**config.mk**
```make
export PLATFORM = asap7
export DESIGN_NAME = rst_merge_seq
export DESIGN_NICKNAME = d
export VERILOG_FILES = /design/src/rtl/rst_merge_pkg.sv /design/src/rtl/rst_merge_seq_sig_sync.sv /design/src/rtl/rst_merge_seq.sv
export SDC_FILE = /design/constraint.sdc
export NUM_CORES = 1
export LEC_CHECK = 0
export ABC_CLOCK_PERIOD_IN_PS = 153
export BUFFER_PORTS_ARGS = -buffer_cell BUFx2_ASAP7_75t_R
export CORE_MARGIN = 2
export CORE_UTILIZATION = 35
export CORNER = BC
export DETAILED_ROUTE_END_ITERATION = 8
export SYNTH_ARGS = -nofsm -noshare
export SYNTH_HDL_FRONTEND = slang
export SYNTH_SLANG_ARGS = --single-unit
```
**constraint.sdc**
```tcl
# times in ps, capacitances in fF
create_clock -name i_clk -period 153 [get_ports i_clk]
set_clock_uncertainty 10 [all_clocks]
set_input_delay 30.6 -clock i_clk [delete_from_list [all_inputs] [get_ports i_clk]]
set_output_delay 30.6 -clock i_clk [all_outputs]
set_load 3 [all_outputs]
```
**src/rtl/rst_merge_pkg.sv**
```systemverilog
// Shared definitions for the reset merge / sequencer block: the sequencer
// state encoding, default parameter values and a counter-width helper.
package rst_merge_pkg;

    typedef enum logic [1:0] {
        ST_ASSERT  = 2'd0,
        ST_STRETCH = 2'd1,
        ST_RELEASE = 2'd2,
        ST_RUN     = 2'd3
    } rst_state_e;

    localparam int DEF_SRC_NUM     = 4;
    localparam int DEF_OUT_NUM     = 3;
    localparam int DEF_STRETCH_CYC = 16;
    localparam int DEF_GAP_CYC     = 4;
    localparam int DEF_SYNC_STAGE  = 2;

    // Counter width needed to hold n-1, never narrower than one bit.
    function automatic int cnt_w(input int n);
        int w;
        w = $clog2(n);
        return (w < 1) ? 1 : w;
    endfunction

endpackage

```
**src/rtl/rst_merge_seq_sig_sync.sv**
```systemverilog
// Multi-bit synchroniser: each input bit gets its own STAGES-deep flop chain.
// Flops reset to 1 so that an active-low source reads as inactive during and
// right after block reset.
module sig_sync #(
    parameter int WIDTH  = 4,
    parameter int STAGES = 2
) (
    input  logic             i_clk,
    input  logic             i_rst,
    input  logic [WIDTH-1:0] i_d,
    output logic [WIDTH-1:0] o_q
);

    for (genvar b = 0; b < WIDTH; b++) begin : g_bit
        logic [STAGES-1:0] chain;

        // Shift the raw asynchronous bit through the chain, bit 0 first.
        always_ff @(posedge i_clk or posedge i_rst) begin
            if (i_rst) begin
                chain <= '1;
            end else begin
                chain <= {chain[STAGES-2:0], i_d[b]};
            end
        end

        assign o_q[b] = chain[STAGES-1];
    end

endmodule

```
**src/rtl/rst_merge_seq.sv**
```systemverilog
// Reset merge and sequencer. Merges several asynchronous active-low reset
// sources plus a software request into one request, holds all output resets
// asserted while any request is present, stretches for STRETCH_CYC cycles
// after the last request goes away, then releases the outputs one at a time
// in index order, GAP_CYC cycles apart. Sticky cause flags record which
// request(s) caused a reset.
module rst_merge_seq
    import rst_merge_pkg::*;
#(
    parameter int SRC_NUM     = DEF_SRC_NUM,
    parameter int OUT_NUM     = DEF_OUT_NUM,
    parameter int STRETCH_CYC = DEF_STRETCH_CYC,
    parameter int GAP_CYC     = DEF_GAP_CYC,
    parameter int SYNC_STAGE  = DEF_SYNC_STAGE,
    parameter int END_OF_LIST = 1
) (
    input  logic               i_clk,
    input  logic               i_rst,
    input  logic [SRC_NUM-1:0] i_src_rst_n,
    input  logic [SRC_NUM-1:0] i_src_en,
    input  logic               i_sw_rst,
    input  logic [SRC_NUM:0]   i_cause_clr,
    output logic [OUT_NUM-1:0] o_rst_n,
    output logic               o_busy,
    output logic [SRC_NUM:0]   o_cause
);

    localparam int SCW = cnt_w(STRETCH_CYC);
    localparam int GCW = cnt_w(GAP_CYC);

    localparam logic [SCW-1:0]     STRETCH_LOAD = SCW'(STRETCH_CYC - 1);
    localparam logic [GCW-1:0]     GAP_LOAD     = GCW'(GAP_CYC - 1);
    localparam logic [OUT_NUM-1:0] FIRST_BIT    = OUT_NUM'(1);

    logic [SRC_NUM-1:0] src_sync;
    logic [SRC_NUM:0]   req;
    logic               req_any;

    rst_state_e         state, state_n;
    logic [SCW-1:0]     s_cnt, s_cnt_n;
    logic [GCW-1:0]     g_cnt, g_cnt_n;
    logic [OUT_NUM-1:0] rst_n_q, rst_n_n;
    logic [OUT_NUM-1:0] rst_n_step;
    logic [SRC_NUM:0]   cause_q;

    sig_sync #(
        .WIDTH  (SRC_NUM),
        .STAGES (SYNC_STAGE)
    ) u_sig_sync (
        .i_clk (i_clk),
        .i_rst (i_rst),
        .i_d   (i_src_rst_n),
        .o_q   (src_sync)
    );

    // Synchronised sources are active-low; invert, gate with enables and add
    // the software request as the top bit.
    assign req     = {i_sw_rst, ~src_sync & i_src_en};
    assign req_any = |req;

    // Released outputs always form a thermometer from bit 0 upward, so the
    // next release just shifts in another 1 at the bottom.
    assign rst_n_step = (rst_n_q << 1) | FIRST_BIT;

    // State register, counters and the registered output-reset vector.
    always_ff @(posedge i_clk or posedge i_rst) begin
        if (i_rst) begin
            state   <= ST_ASSERT;
            s_cnt   <= '0;
            g_cnt   <= '0;
            rst_n_q <= '0;
        end else begin
            state   <= state_n;
            s_cnt   <= s_cnt_n;
            g_cnt   <= g_cnt_n;
            rst_n_q <= rst_n_n;
        end
    end

    // Next-state logic: any request forces ASSERT from every state and
    // abandons in-flight counting; otherwise stretch, then release in steps.
    always_comb begin
        state_n = state;
        s_cnt_n = s_cnt;
        g_cnt_n = g_cnt;
        rst_n_n = rst_n_q;
        if (req_any) begin
            state_n = ST_ASSERT;
            s_cnt_n = '0;
            g_cnt_n = '0;
            rst_n_n = '0;
        end else begin
            case (state)
                ST_ASSERT: begin
                    state_n = ST_STRETCH;
                    s_cnt_n = STRETCH_LOAD;
                    rst_n_n = '0;
                end
                ST_STRETCH: begin
                    if (s_cnt == '0) begin
                        rst_n_n = rst_n_step;
                        g_cnt_n = GAP_LOAD;
                        state_n = (&rst_n_step) ? ST_RUN : ST_RELEASE;
                    end else begin
                        s_cnt_n = s_cnt - 1'b1;
                    end
                end
                ST_RELEASE: begin
                    if (g_cnt == '0) begin
                        rst_n_n = rst_n_step;
                        g_cnt_n = GAP_LOAD;
                        state_n = (&rst_n_step) ? ST_RUN : ST_RELEASE;
                    end else begin
                        g_cnt_n = g_cnt - 1'b1;
                    end
                end
                default: begin
                    rst_n_n = '1;
                end
            endcase
        end
    end

    // Outputs: reset vector comes straight from its register; busy until RUN.
    always_comb begin
        o_rst_n = rst_n_q;
        o_busy  = (state != ST_RUN);
    end

    // Sticky cause flags: a live request sets its flag, which beats a clear
    // strobe arriving on the same edge.
    always_ff @(posedge i_clk or posedge i_rst) begin
        if (i_rst) begin
            cause_q <= '0;
        end else begin
            cause_q <= (cause_q & ~i_cause_clr) | req;
        end
    end

    assign o_cause = cause_q;

endmodule

```
Yosys cells after proc, flatten, opt, wreduce, memory -nomap -nowiden
Cells that the tools add are included. W data, S select, Z words.

Register bits after elaboration: 24. Bits of input ports: 16. Output and inout port bits: 9. Logic and storage cells: 50.

Add/sub/neg operators: 2. Eq/ne operators: 6. Multiplexer cells: 16. Bitwise gates (word level): 5. Reduce and logical (&&, ||, !) cells: 12.

Operators with widths (count): $mux W2 (6); $mux W3 (3); $ne A3 B3 Y1 const B (3); $pmux W3 S3 (1); $mux W4 (2); $pmux W4 S2 (1); $reduce_and A2 Y1 (4); $pmux W2 S3 (1); $reduce_bool A3 Y1 (2); $and A5 B5 Y5 (1); $not A5 Y5 (1); $or A5 B5 Y5 (1); $reduce_or A5 Y1 (1); $and A4 B4 Y4 (1); $logic_not A2 Y1 (2); $logic_not A4 Y1 (1); $not A4 Y4 (1); $pmux W2 S2 (1); $reduce_bool A4 Y1 (1); $sub A4 B1 Y4 const B (1); $reduce_and A3 Y1 (1); $eq A2 B1 Y1 const B (1); $eq A2 B2 Y1 const B (1); $ne A2 B2 Y1 const B (1); other kinds (2) (2).

Depth between registers and ports, before layout
Gate-level depths: netlist (run 1).

Depth after elaboration: 5. Mapped depth: 5. Depth with buffers taken out: 4.

Cells and area by module
Synthesis (run 1) repeated with hierarchy kept, for this count alone.

Cell total of the unflattened synthesis: 113. Area, all modules: 16.636 µm².

By module, submodules not included: rst_merge_seq (times used 1, cells an instance 91, area each 12.612 µm², sequential area each 6.065 µm²); sig_sync (times used 1, cells an instance 22, area each 4.024 µm², sequential area each 3.033 µm²).

Least setup slack after synthesis (run 1)
No wires, ideal clock.

Kind: register -> register. From: register s_cnt[0]. To: register rst_n_q[1], in the netlist o_rst_n[1]. Setup time: 14.9 ps. Data arrival time: 138.8 ps. Data required time: 128.1 ps. Setup slack: -10.7 ps. Cell stages (with the launch flop): 5. Path buffers: 0. Period minus slack after synthesis: 163.7 ps. Path through: DFFASRHQNx1 > AND3x4 > NAND2x2 > OA222x2 > AND4x2.

Word-level cells in the longest chain between the ends: 3.

RTL lines: start: declaration (line rst_merge_seq.sv:40) `logic [SCW-1:0] s_cnt, s_cnt_n;`; start signal: assignment (line rst_merge_seq.sv:74) `s_cnt <= s_cnt_n;`; $logic_not A4 Y1 (line rst_merge_seq.sv:100) `if (s_cnt == '0) begin`; $ne A3 B3 Y1 (no source line); $reduce_and A2 Y1 (no source line); end signal: assignment (line rst_merge_seq.sv:76) `rst_n_q <= rst_n_n;`; end: declaration (line rst_merge_seq.sv:42) `logic [OUT_NUM-1:0] rst_n_q, rst_n_n;`.

No other way between the ends. A chain may end at the register's enable or synchronous reset.

Worst setup path in the final report (run 1)
From: register state[0]. To: output o_busy.

Word-level cells in the longest chain between the ends: 1.

RTL lines: start: declaration (line rst_merge_seq.sv:39) `rst_state_e state, state_n;`; start signal: assignment (line rst_merge_seq.sv:73) `state <= state_n;`; $ne A2 B2 Y1 (line rst_merge_seq.sv:127) `o_busy = (state != ST_RUN);`; end: declaration (line rst_merge_seq.sv:24) `output logic o_busy,`.

No other way between the ends.

==> summary.txt, run 1 <==
Critical path
  – Critical path launch point type: flop
  – R2r setup slk: -16 ps
  – R2R Path End: g_cnt[0]$_DFFE_PP0P_
  – Worst Path Required: 112 ps
  – R2r startpoint: s_cnt[2]$_DFFE_PP0P_
  – WS Path Type: reg -> out
  – CP Capture Type: output port
  – Worst EP arrival: 133 ps
  – Crit path largest cell delay: 50 ps
  – Critical path, cell by cell: BUFx6f, OR2x2, BUFx6f
  – Worst reg2reg path depth: 5
  – Worst path most repeated cell: BUFx6f
  – CP max-delay cell: DFFASRHQNx1
  – Critical path peak fanout: 2
  – Critical Path Source: state[0]$_DFFE_PP0P_

Logic synthesis
  – Main combinational cell family by area after synthesis: simple AND/OR/NAND/NOR gates
  – Synth warn: 1
  – Syn Area/Cell: between 0.15 and 0.2 sq um
  – Mapped Area: between 15 and 20 sq um
  – Yosys reg bits: 24
  – Syn Inst Count: 108
  – Synth cell types: 24
  – Simple-Gate Fraction of Synth Area: 0.229
  – Complex-gate fraction of the synthesized area: 0.159
  – Sequential fraction of the synthesis area: 0.545
  – XOR/XNOR share of the synthesized area: 0
  – Area share of fa/ha/maj cells after synthesis: 0

Clocking
  – Worst-skew pair later-pin latency: 37 ps
  – Reg clk slew, reported paths: 32 ps
  – CTS Buffer Depth: 2
  – CTS tree: done
  – CTS root buf: BUFx2
  – CTS Sinks: 24
  – H-tree level count: 1
  – Total CTS buffers: 3

Timing
  – Unrepaired setup endpoints after global routing: yes
  – Tmin final: 174 ps
  – Max Fclk: 5.75 GHz
  – Final setup margin: -20.8 ps
  – Slew Limit Fails: 0
  – Setup TNS Final: -80.5 ps
  – Fin crit share: 1.14
  – Final Setup Violations: 12
  – Hold Fails Final Rpt: 0
  – Worst Tran Pin Value: ~75 ps
  – Max_slew headroom: 0.767

Cells and area
  – Antenna Cells: 0
  – Most frequent cells in the layout: BUFx2, BUFx3, DFFASRHQNx1, TIEHIx1, INVx1
  – Area delta synth->final: 53.4%
  – Final nets: 226
  – Ratio of cells with drive above 1 in the final layout: 0.483
  – Util after Layout: 0.581

Die
  – Starting Density: 0.379
  – Die height: 10.9 um
  – Chip width: 10.9 um
  – DIE AREA: between 100 and 150 sq um
  – I/O Pins: 25
  – Core ar.: between 40 and 50 sq um
  – # rows: 24

Global route
  – First-pass GRT wire length: 622 um
  – Largest net degree at the start of global routing: 15
  – Overall Global Routing Usage: 0.0394
  – Vias in the first global route: around 1400
  – GRT overflow: 0

Pwr
  – Comb power frac: 0.309
  – Final Power: around 0.00043 W
  – Leakage: approximately 14 nW
  – VDD IR max: 3990 uV
  – Internal cell power: 0.000280 W
  – Power share of the sequential group: 0.437
  – Clock Power Share: 0.253
  – Sw Share: 0.342
  – Pwr/cell area: 16600 nW/um^2
  – Psw: about 0.00015 W

Outcome
  – Outcome: finished, violations left
  – Failing checks: negative setup slack

Routing
  – Final Routed Wirelength: 369 um
  – Pre-antenna DRT Iters: 3
  – DRC violations left: 0
  – Vias: 1356
  – Post-DR wirelength/cell: between 1 and 1.5 um
  – Routed Antenna Nets: 0
  – Drt initial violations: 29
  – Vias/cell: about 5.3

Hold path
  – Hold Crit Class: in -> async

Place
  – RePlAce Congestion: about 0.52
  – DP HPWL: 273 um
  – I/O Buffers: 24

Run
  – Max cap viols: 0
## synth_stat cells
library cell  count  area [sq um]
NOR2x1            2         0.175
BUFx2             1        0.0729
AND5x2            1         0.292
OA21x2            2         0.204
OA222x2           2         0.350
AND3x4            1         0.204
DFFASRHQNx1      24          9.10
AOI21x1           2         0.233
OR4x1             1         0.102
AND4x2            3         0.350
INVx1            17         0.744
INVx2             2         0.117
AND4x1            1         0.102
OA211x2           4         0.467
OR3x1             3         0.262
AND3x1            4         0.350
TIEHIx1           1        0.0437
NAND2x2           1         0.146
AND2x2            4         0.350
OAI21x1           6         0.700
BUFx6f            1         0.146
OR2x2             1        0.0875
AO21x1            8         0.700
NAND2x1          16          1.40
## sequential cells by signal (all words and copies together) (netlist names)
name / flops
u_sig_sync.g_bit.chain: 8
o_cause: 5
s_cnt: 4
o_rst_n: 3
g_cnt: 2
state: 2
## routing by layer
layer,vias up,part of all wire,routed length (um),global-route usage
M5,0,0.057,21,0.0181
M6,0,0,0,0
M1,538,-,-,-
M2,737,0.34,127,0.0757
M4,20,0.057,21,0.0126
M3,61,0.54,198,0.0839
M7,-,0,0,0
## metrics by stage
step	hold slack [ps]	instances	setup slack, ps	instance area (sq um)
6_report	1.31	257	-20.8	25.6
2_1_floorplan	10.6	131	-10.5	17.7
3_3_place_gp	20.9	217	-6.72	22.1
3_5_place_dp	21.6	217	-8.55	22.1
4_1_cts	2.36	253	-21.3	25.2
5_1_grt	0.799	257	-25.4	25.6
## cells by family (layout without fill, tap and decap cells)
family                 after synthesis  after routing
AO/OA/AOI/OAI                       24             24
buffers and inverters               21             98
other                                1             24
AND/OR/NAND/NOR                     38             39
flip-flops                          24             24
## how the worst max path moves through the flow
stage                              to  slack, ps  depth (start not counted)
2_1_floorplan  o_rst_n[1]$_DFFE_PP0P_        -10                          4
3_3_place_gp   o_rst_n[2]$_DFFE_PP0P_         -7                          4
3_5_place_dp   o_rst_n[1]$_DFFE_PP0P_         -9                          4
4_1_cts                        o_busy        -21                          3
5_1_grt                        o_busy        -25                          3
6_report                       o_busy        -21                          3
## worst max-delay path, delay by kind of cell, from the launching register on
family | cells | cell delay [ps]
buffers and inverters | 2 | 29
flip-flops | 1 | 50
AND/OR/NAND/NOR | 1 | 17
## power groups by stage
stage | sequential, W | clock (W) | combinational [W]
2_1_floorplan | 0.000194 | 0 | 0.0000633
4_1_cts | 0.000187 | 0.000109 | 0.000122
3_5_place_dp | 0.000194 | 0 | 0.0000979
3_3_place_gp | 0.000193 | 0 | 0.0000973
5_1_grt | 0.000187 | 0.000115 | 0.000138
6_report | 0.000186 | 0.000108 | 0.000132
## final cells by class
type | instances | area (sq um)
timing repair buffer | 75 | 6.30
inverter | 19 | 0.860
sequential | 24 | 9.10
tie | 24 | 1.05
clock inverter | 1 | 0.0729
tap | 48 | 1.40
fill | 251 | 18.5
clock buffer | 3 | 0.219
multi-input combinational | 63 | 6.60
## timing repair
action / 4_1_cts / 5_1_grt
hold buffers: 19 / 0
setup buffers: 12 / 4
gates resized for setup: 8 / 5
pin swaps: 5 / 10
cloned: 1 / 0
setup endpoints to repair: 12 / 18
endpoints found under the hold margin: 9 / 0
Note: power is estimated with default switching activity, not from simulation.
==> run 2: changes to the inputs <==
RECOVER_POWER = 100   (was default)
SYNTH_HIERARCHICAL = 1   (was default)
SYNTH_MINIMUM_KEEP_SIZE = 0   (was default)
==> run 2 against run 1 <==
Net effect:
- the run still ends with negative setup slack unresolved
- via count fell by 5.3%
- cell count shrank 1.6%
- setup slack improved by 11 ps
- combinational power decreased by 13%
- non-clock buffer count fell by 2
- largest power group unchanged
==> summary.txt, run 2 <==
Clocking
  – CTS root buf: BUFx2
  – CTS tree: done
  – Reg clk slew, reported paths: 31 ps
  – Worst-skew pair later-pin latency: 36 ps
  – CTS Buffer Depth: 2
  – Total CTS buffers: 3
  – CTS Sinks: 24
  – H-tree level count: 1

Cells and area
  – Final nets: 222
  – Ratio of cells with drive above 1 in the final layout: 0.507
  – Most frequent cells in the layout: BUFx2, BUFx3, DFFASRHQNx1, TIEHIx1, INVx1
  – Util after Layout: 0.559
  – Non-Filler Instances: 253
  – Max FFs per register: 8
  – Area delta synth->final: 48.1%
  – Top reg by flops: u_sig_sync/g_bit.chain
  – Commonest non-fill, non-tap cell in the layout: BUFx2
  – # fillers: 222
  – Antenna Cells: 0

Logic synthesis
  – Most used DFF post-synth: DFFASRHQNx1
  – Ranking of synthesized cells by area: DFFASRHQNx1, INVx1, INVx3
  – Syn Area/Cell: 0.147 sq um
  – Simple-Gate Fraction of Synth Area: 0.140
  – Sequential fraction of the synthesis area: 0.547
  – Top cells by count, synth: DFFASRHQNx1, INVx1, INVx3
  – Most instantiated library cell after synthesis: DFFASRHQNx1
  – Yosys reg bits: 24
  – Mapped Area: 16.6 sq um
  – Synth cell types: 26
  – Share of synthesized registers carrying an async set or reset: 1.00
  – Cell taking the most area after synthesis: DFFASRHQNx1
  – XOR/XNOR share of the synthesized area: 0
  – Complex-gate fraction of the synthesized area: 0.178
  – Main combinational cell family by area after synthesis: compound AO/OA/AOI/OAI gates
  – Area share of fa/ha/maj cells after synthesis: 0
  – Yosys top cell area share: 0.547
  – Synth warn: 33
  – Syn Inst Count: 113

Hold path
  – Hold Crit Class: in -> reg

Routing
  – Vias: about 1300
  – M2 WL: between 100 and 150 um
  – Routed Antenna Nets: 0
  – Vias/cell: 5.08
  – M4 WL: 31 um
  – Pre-antenna DRT Iters: 2
  – Final Routed Wirelength: approximately 330 um
  – Length of routed M3 wiring: 171 um
  – Drt initial violations: 41
  – DRC violations left: 0
  – Post-DR wirelength/cell: between 1 and 1.5 um

Critical path
  – Crit path largest cell delay: 47 ps
  – Worst EP arrival: ~180 ps
  – Crit path buffers/inverters: 0
  – Worst Path Required: about 170 ps
  – Critical path, cell by cell: AND4x2, AO21x2, AND5x1, AO21x2
  – Critical Path Source: s_cnt[2]$_DFFE_PP0P_
  – Worst reg2reg path depth: 4
  – Worst path most repeated cell: AO21x2
  – Number of cells on the critical path: 4
  – R2r setup slk: -10 ps
  – R2R Path End: o_rst_n[1]$_DFFE_PP0P_
  – Critical path peak fanout: 4
  – CP endpoint: o_rst_n[1]$_DFFE_PP0P_
  – CP Capture Type: flop
  – Delay-heaviest family, CP: simple AND/OR/NAND/NOR gates
  – R2r startpoint: s_cnt[2]$_DFFE_PP0P_
  – Critical path launch point type: flop
  – CP max-delay cell: DFFASRHQNx1
  – WS Path Type: reg -> reg

Place
  – RePlAce Congestion: 0.513
  – I/O Buffers: 24
  – DP HPWL: 247 um
  – Placed instance count: 218

Die
  – DIE AREA: 119 sq um
  – # rows: 24
  – Die height: 10.9 um
  – Core ar.: roughly 44 sq um
  – Chip width: 10.9 um
  – Starting Density: 0.377
  – I/O Pins: 25

Pwr
  – Leakage: approximately 13 nW
  – Pwr/cell area: 16500 nW/um^2
  – VDD IR max: roughly 3800 uV

Global route
  – GRT overflow: 0
  – Overall Global Routing Usage: 0.0337
  – Largest net degree at the start of global routing: 17
  – First-pass GRT wire length: 534 um
  – Vias in the first global route: 1244

Timing
  – Tmin final: 163 ps
  – Unrepaired setup endpoints after global routing: yes
  – Slew Limit Fails: 0
  – Final Setup Violations: 11
  – Worst Tran Pin Value: 100 ps
  – Final setup margin: -10.0 ps
  – Max Fclk: 6.13 GHz
  – Hold Fails Final Rpt: 0
  – Fin crit share: 1.07
  – Max_slew headroom: 0.688

Outcome
  – Outcome: finished, violations left
  – Failing checks: negative setup slack

Run
  – Max cap viols: 0
==> run 2: final cells by class <==
cell class | instances | area (sq um) | area share
clock buffers | 3 | 0.219 | 0.00888
clock inverters | 1 | 0.0729 | 0.00296
inverters | 30 | 1.57 | 0.0639
multi-input cells | 50 | 5.31 | 0.215
flip-flops and latches | 24 | 9.10 | 0.369
well taps | 48 | 1.40 | 0.0568
tie cells | 24 | 1.05 | 0.0426
repair buffers | 73 | 5.92 | 0.240
==> run 2: metal layers <==
| layer | up-vias | part of all wire | GRT usage |
|---|---|---|---|
| M7 | - | 0 | 0 |
| M6 | 0 | 0 | 0 |
| M5 | 0 | 0.031 | 0.0123 |
| M4 | 15 | 0.095 | 0.0176 |
| M3 | 57 | 0.53 | 0.0692 |
| M2 | 694 | 0.34 | 0.0644 |
| M1 | 518 | - | - |
==> run 2: logic make-up after synthesis <==
kind of cell / Yosys count
DFF: 24
other: 2
and+or+nand+nor: 24
AOI/OAI and AO/OA: 26
buffers and inverters: 37
==> run 2: report_power, final <==
| part | switching (W) | leakage [nW] | internal [W] |
|---|---|---|---|
| sequential | 0.00000757 | 2.67 | 0.000179 |
| clock | 0.0000733 | 0.179 | 0.0000307 |
| combinational | 0.0000550 | 10.1 | 0.0000605 |
==> run 2: what timing repair did <==
| action | 4_1_cts | 5_1_grt |
|---|---|---|
| endpoints found under the hold margin | 17 | 0 |
| resized for setup | 5 | 6 |
| cloned | 0 | 0 |
| endpoints found under the setup margin | 14 | 18 |
| setup buffers | 10 | 1 |
| hold buffers | 20 | 0 |
| pin swaps | 2 | 2 |
==> run 2: worst min path at each step <==
stage                         startpoint                                endpoint  slack (ps)  depth (start not counted)
after floorplan           i_src_rst_n[0]  u_sig_sync/g_bit[0].chain[0]$_DFF_PP1_          11                          0
after global placement    i_src_rst_n[0]  u_sig_sync/g_bit[0].chain[0]$_DFF_PP1_          22                          1
after detailed placement  i_src_rst_n[2]  u_sig_sync/g_bit[2].chain[0]$_DFF_PP1_          22                          1
after CTS                 i_src_rst_n[2]  u_sig_sync/g_bit[2].chain[0]$_DFF_PP1_           2                          3
after global routing      i_src_rst_n[3]  u_sig_sync/g_bit[3].chain[0]$_DFF_PP1_           2                          3
final                     i_src_rst_n[2]  u_sig_sync/g_bit[2].chain[0]$_DFF_PP1_           3                          3
==> run 2: stage by stage <==
stage                     worst slack (ps)  hold WS (ps)  TNS, ps  instance area, sq um  total power (W)
after global routing                 -13.9          1.54     -103                  24.6         0.000420
after floorplan                      -18.5          10.6    -80.9                  17.6         0.000255
after detailed placement             -8.17          21.8    -17.1                  21.8         0.000286
after global placement               -5.39          21.7    -10.8                  21.8         0.000285
after CTS                            -10.2          2.15    -52.8                  24.5         0.000406
final                                -10.0          3.30    -53.9                  24.6         0.000406
==> run 2: worst min-delay path, cell delays in order <==
cell and delay, ps:
BUFx2 10, BUFx2 12, BUFx2 12
==> run 3: changes to the inputs <==
HOLD_SLACK_MARGIN = 12.0   (was default)
==> run 3 against run 2 <==
Net effect:
- the flow still finishes with violations (negative setup slack)
- clock power about the same
- first-iteration DRC count decreased by 17%
- hold slack improved by 12 ps
- highest routed layer unchanged
- via count increased by 4.4%
- global-route usage increased by 0.16 points
- sequential power about the same
- setup slack improved by 0.54 ps
- final area increased by 3.7%
- sequential share of layout area decreased by 1.3 points
- wire length increased by 4.0%
==> summary.txt, run 3 (synthesized netlist as in run 2, its figures left out) <==
Die
  – Die height: 10.9 um
  – Core ar.: ~44 sq um
  – Starting Density: 0.377
  – # rows: 24
  – Chip width: 10.9 um
  – DIE AREA: 119 sq um
  – I/O Pins: 25

Critical path
  – Worst Path Required: ~170 ps
  – CP endpoint: o_rst_n[1]$_DFFE_PP0P_
  – Critical path peak fanout: 4
  – R2r startpoint: s_cnt[2]$_DFFE_PP0P_
  – R2r setup slk: -9 ps
  – Crit path largest cell delay: 47 ps
  – CP max-delay cell: DFFASRHQNx1
  – Critical path launch point type: flop
  – WS Path Type: reg -> reg
  – Critical path, cell by cell: AND4x2, AO21x2, AND5x1, AO21x2
  – R2R Path End: o_rst_n[1]$_DFFE_PP0P_
  – CP Capture Type: flop
  – Worst EP arrival: 177 ps
  – Critical Path Source: s_cnt[2]$_DFFE_PP0P_
  – Worst reg2reg path depth: 4
  – Worst path most repeated cell: AO21x2

Clocking
  – Reg clk slew, reported paths: 31 ps
  – CTS Sinks: 24
  – H-tree level count: 1
  – CTS root buf: BUFx2
  – CTS tree: done
  – Total CTS buffers: 3
  – CTS Buffer Depth: 2
  – Worst-skew pair later-pin latency: 36 ps

Routing
  – Length of routed M3 wiring: about 180 um
  – Max Used Layer: M5
  – Pre-antenna DRT Iters: 2
  – Final Routed Wirelength: ~340 um
  – M4 WL: about 30 um
  – Routed Antenna Nets: 0
  – DRC violations left: 0
  – Vias/cell: between 5 and 6
  – Vias: 1341
  – Post-DR wirelength/cell: 1.28 um
  – M2 WL: 112 um
  – Drt initial violations: 34

Cells and area
  – Area delta synth->final: 53.5%
  – Most frequent cells in the layout: BUFx2, BUFx3, DFFASRHQNx1, TIEHIx1, INVx1
  – Util after Layout: 0.579
  – Ratio of cells with drive above 1 in the final layout: 0.539
  – Top reg by flops: u_sig_sync/g_bit.chain
  – Commonest non-fill, non-tap cell in the layout: BUFx2
  – Cell area after layout: 25.5 sq um
  – Max FFs per register: 8
  – Antenna Cells: 0
  – Final nets: 234

Pwr
  – Power share of the sequential group: 0.450
  – Psw: 0.000138 W
  – VDD IR max: 3770 uV
  – Clock Power Share: 0.251
  – Leakage: 13.5 nW
  – Pwr/cell area: 16200 nW/um^2
  – Internal cell power: 0.000276 W
  – Final Power: 0.000414 W
  – Comb power frac: 0.299
  – Sw Share: 0.333

Timing
  – Max Fclk: 6.16 GHz
  – Final hold slack: roughly 15 ps
  – Worst Tran Pin Value: 104 ps
  – Unrepaired setup endpoints after global routing: yes
  – Final Setup Violations: 11
  – Tmin final: 162 ps
  – Slew Limit Fails: 0
  – Hold Fails Final Rpt: 0
  – Final setup margin: -9.46 ps
  – Fin crit share: 1.06
  – Max_slew headroom: 0.674

Outcome
  – Failing checks: negative setup slack
  – Outcome: finished, violations left

Global route
  – Largest net degree at the start of global routing: 17
  – Vias in the first global route: 1300
  – Overall Global Routing Usage: 0.0352
  – GRT overflow: 0
  – First-pass GRT wire length: roughly 560 um

Place
  – I/O Buffers: 24
  – Post-Place Cell Area: ~22 sq um
  – DP HPWL: ~250 um
  – RePlAce Congestion: between 0.5 and 0.6

Hold path
  – Hold Crit Class: in -> reg

Run
  – Max cap viols: 0
## run 3: cell count changes in the layout (fill, tap and decap cells not counted), sizes merged
| cell | change |
|---|---|
| BUF | +12 |
## run 3: through the flow
step                      TNS, ps  setup WS [ps]  std cells
after floorplan             -80.9          -18.5        135
after global placement      -10.8          -5.39        218
after detailed placement    -17.1          -8.17        218
after CTS                   -52.8          -10.2        264
after global routing        -98.9          -13.2        265
final                       -51.5          -9.46        265
## run 3: critical path, delay by kind of cell, from the launching register on
kind             cells  cell delay (ps)
AND/OR/NAND/NOR      2               60
flip-flops           1               47
AO/OA/AOI/OAI        2               32
## run 3: worst min-delay path by stage
stage                         from                                     end  slack [ps]  cells past startpoint
floorplan           i_src_rst_n[0]  u_sig_sync/g_bit[0].chain[0]$_DFF_PP1_          11                      0
global placement    i_src_rst_n[0]  u_sig_sync/g_bit[0].chain[0]$_DFF_PP1_          22                      1
detailed placement  i_src_rst_n[2]  u_sig_sync/g_bit[2].chain[0]$_DFF_PP1_          22                      1
CTS                       i_sw_rst                    state[1]$_DFFE_PP0P_          14                      4
global route        i_src_rst_n[0]  u_sig_sync/g_bit[0].chain[0]$_DFF_PP1_          14                      4
finish                    i_sw_rst                    state[1]$_DFFE_PP0P_          15                      4
## run 3: timing repair
action / in CTS / in global routing
setup buffers: 10 / 1
hold buffers: 32 / 0
gates resized for setup: 5 / 6
pin swaps: 2 / 2
endpoints found under the hold margin: 34 / 0
setup endpoints to repair: 14 / 18
## run 3: layer usage
metal,GRT usage,up-vias
M7,0,-
M6,0,0
M4,0.0169,15
M3,0.0750,63
M1,-,542
M5,0.0123,0
M2,0.0661,721
## run 3: power groups by stage
stage	registers (W)	clock network, W	logic (W)
5_1_grt	0.000187	0.000112	0.000130
3_3_place_gp	0.000192	0	0.0000927
3_5_place_dp	0.000193	0	0.0000936
2_1_floorplan	0.000193	0	0.0000613
6_report	0.000186	0.000104	0.000124
4_1_cts	0.000186	0.000106	0.000121
## run 3: area by class of cell
| class | instances | area [sq um] |
|---|---|---|
| Tie cell | 24 | 1.05 |
| Fill cell | 220 | 18.5 |
| Clock inverter | 1 | 0.0729 |
| Timing Repair Buffer | 85 | 6.79 |
| Sequential cell | 24 | 9.10 |
| Tap cell | 48 | 1.40 |
| Multi-Input combinational cell | 50 | 5.31 |
| Inverter | 30 | 1.60 |
| Clock buffer | 3 | 0.219 |
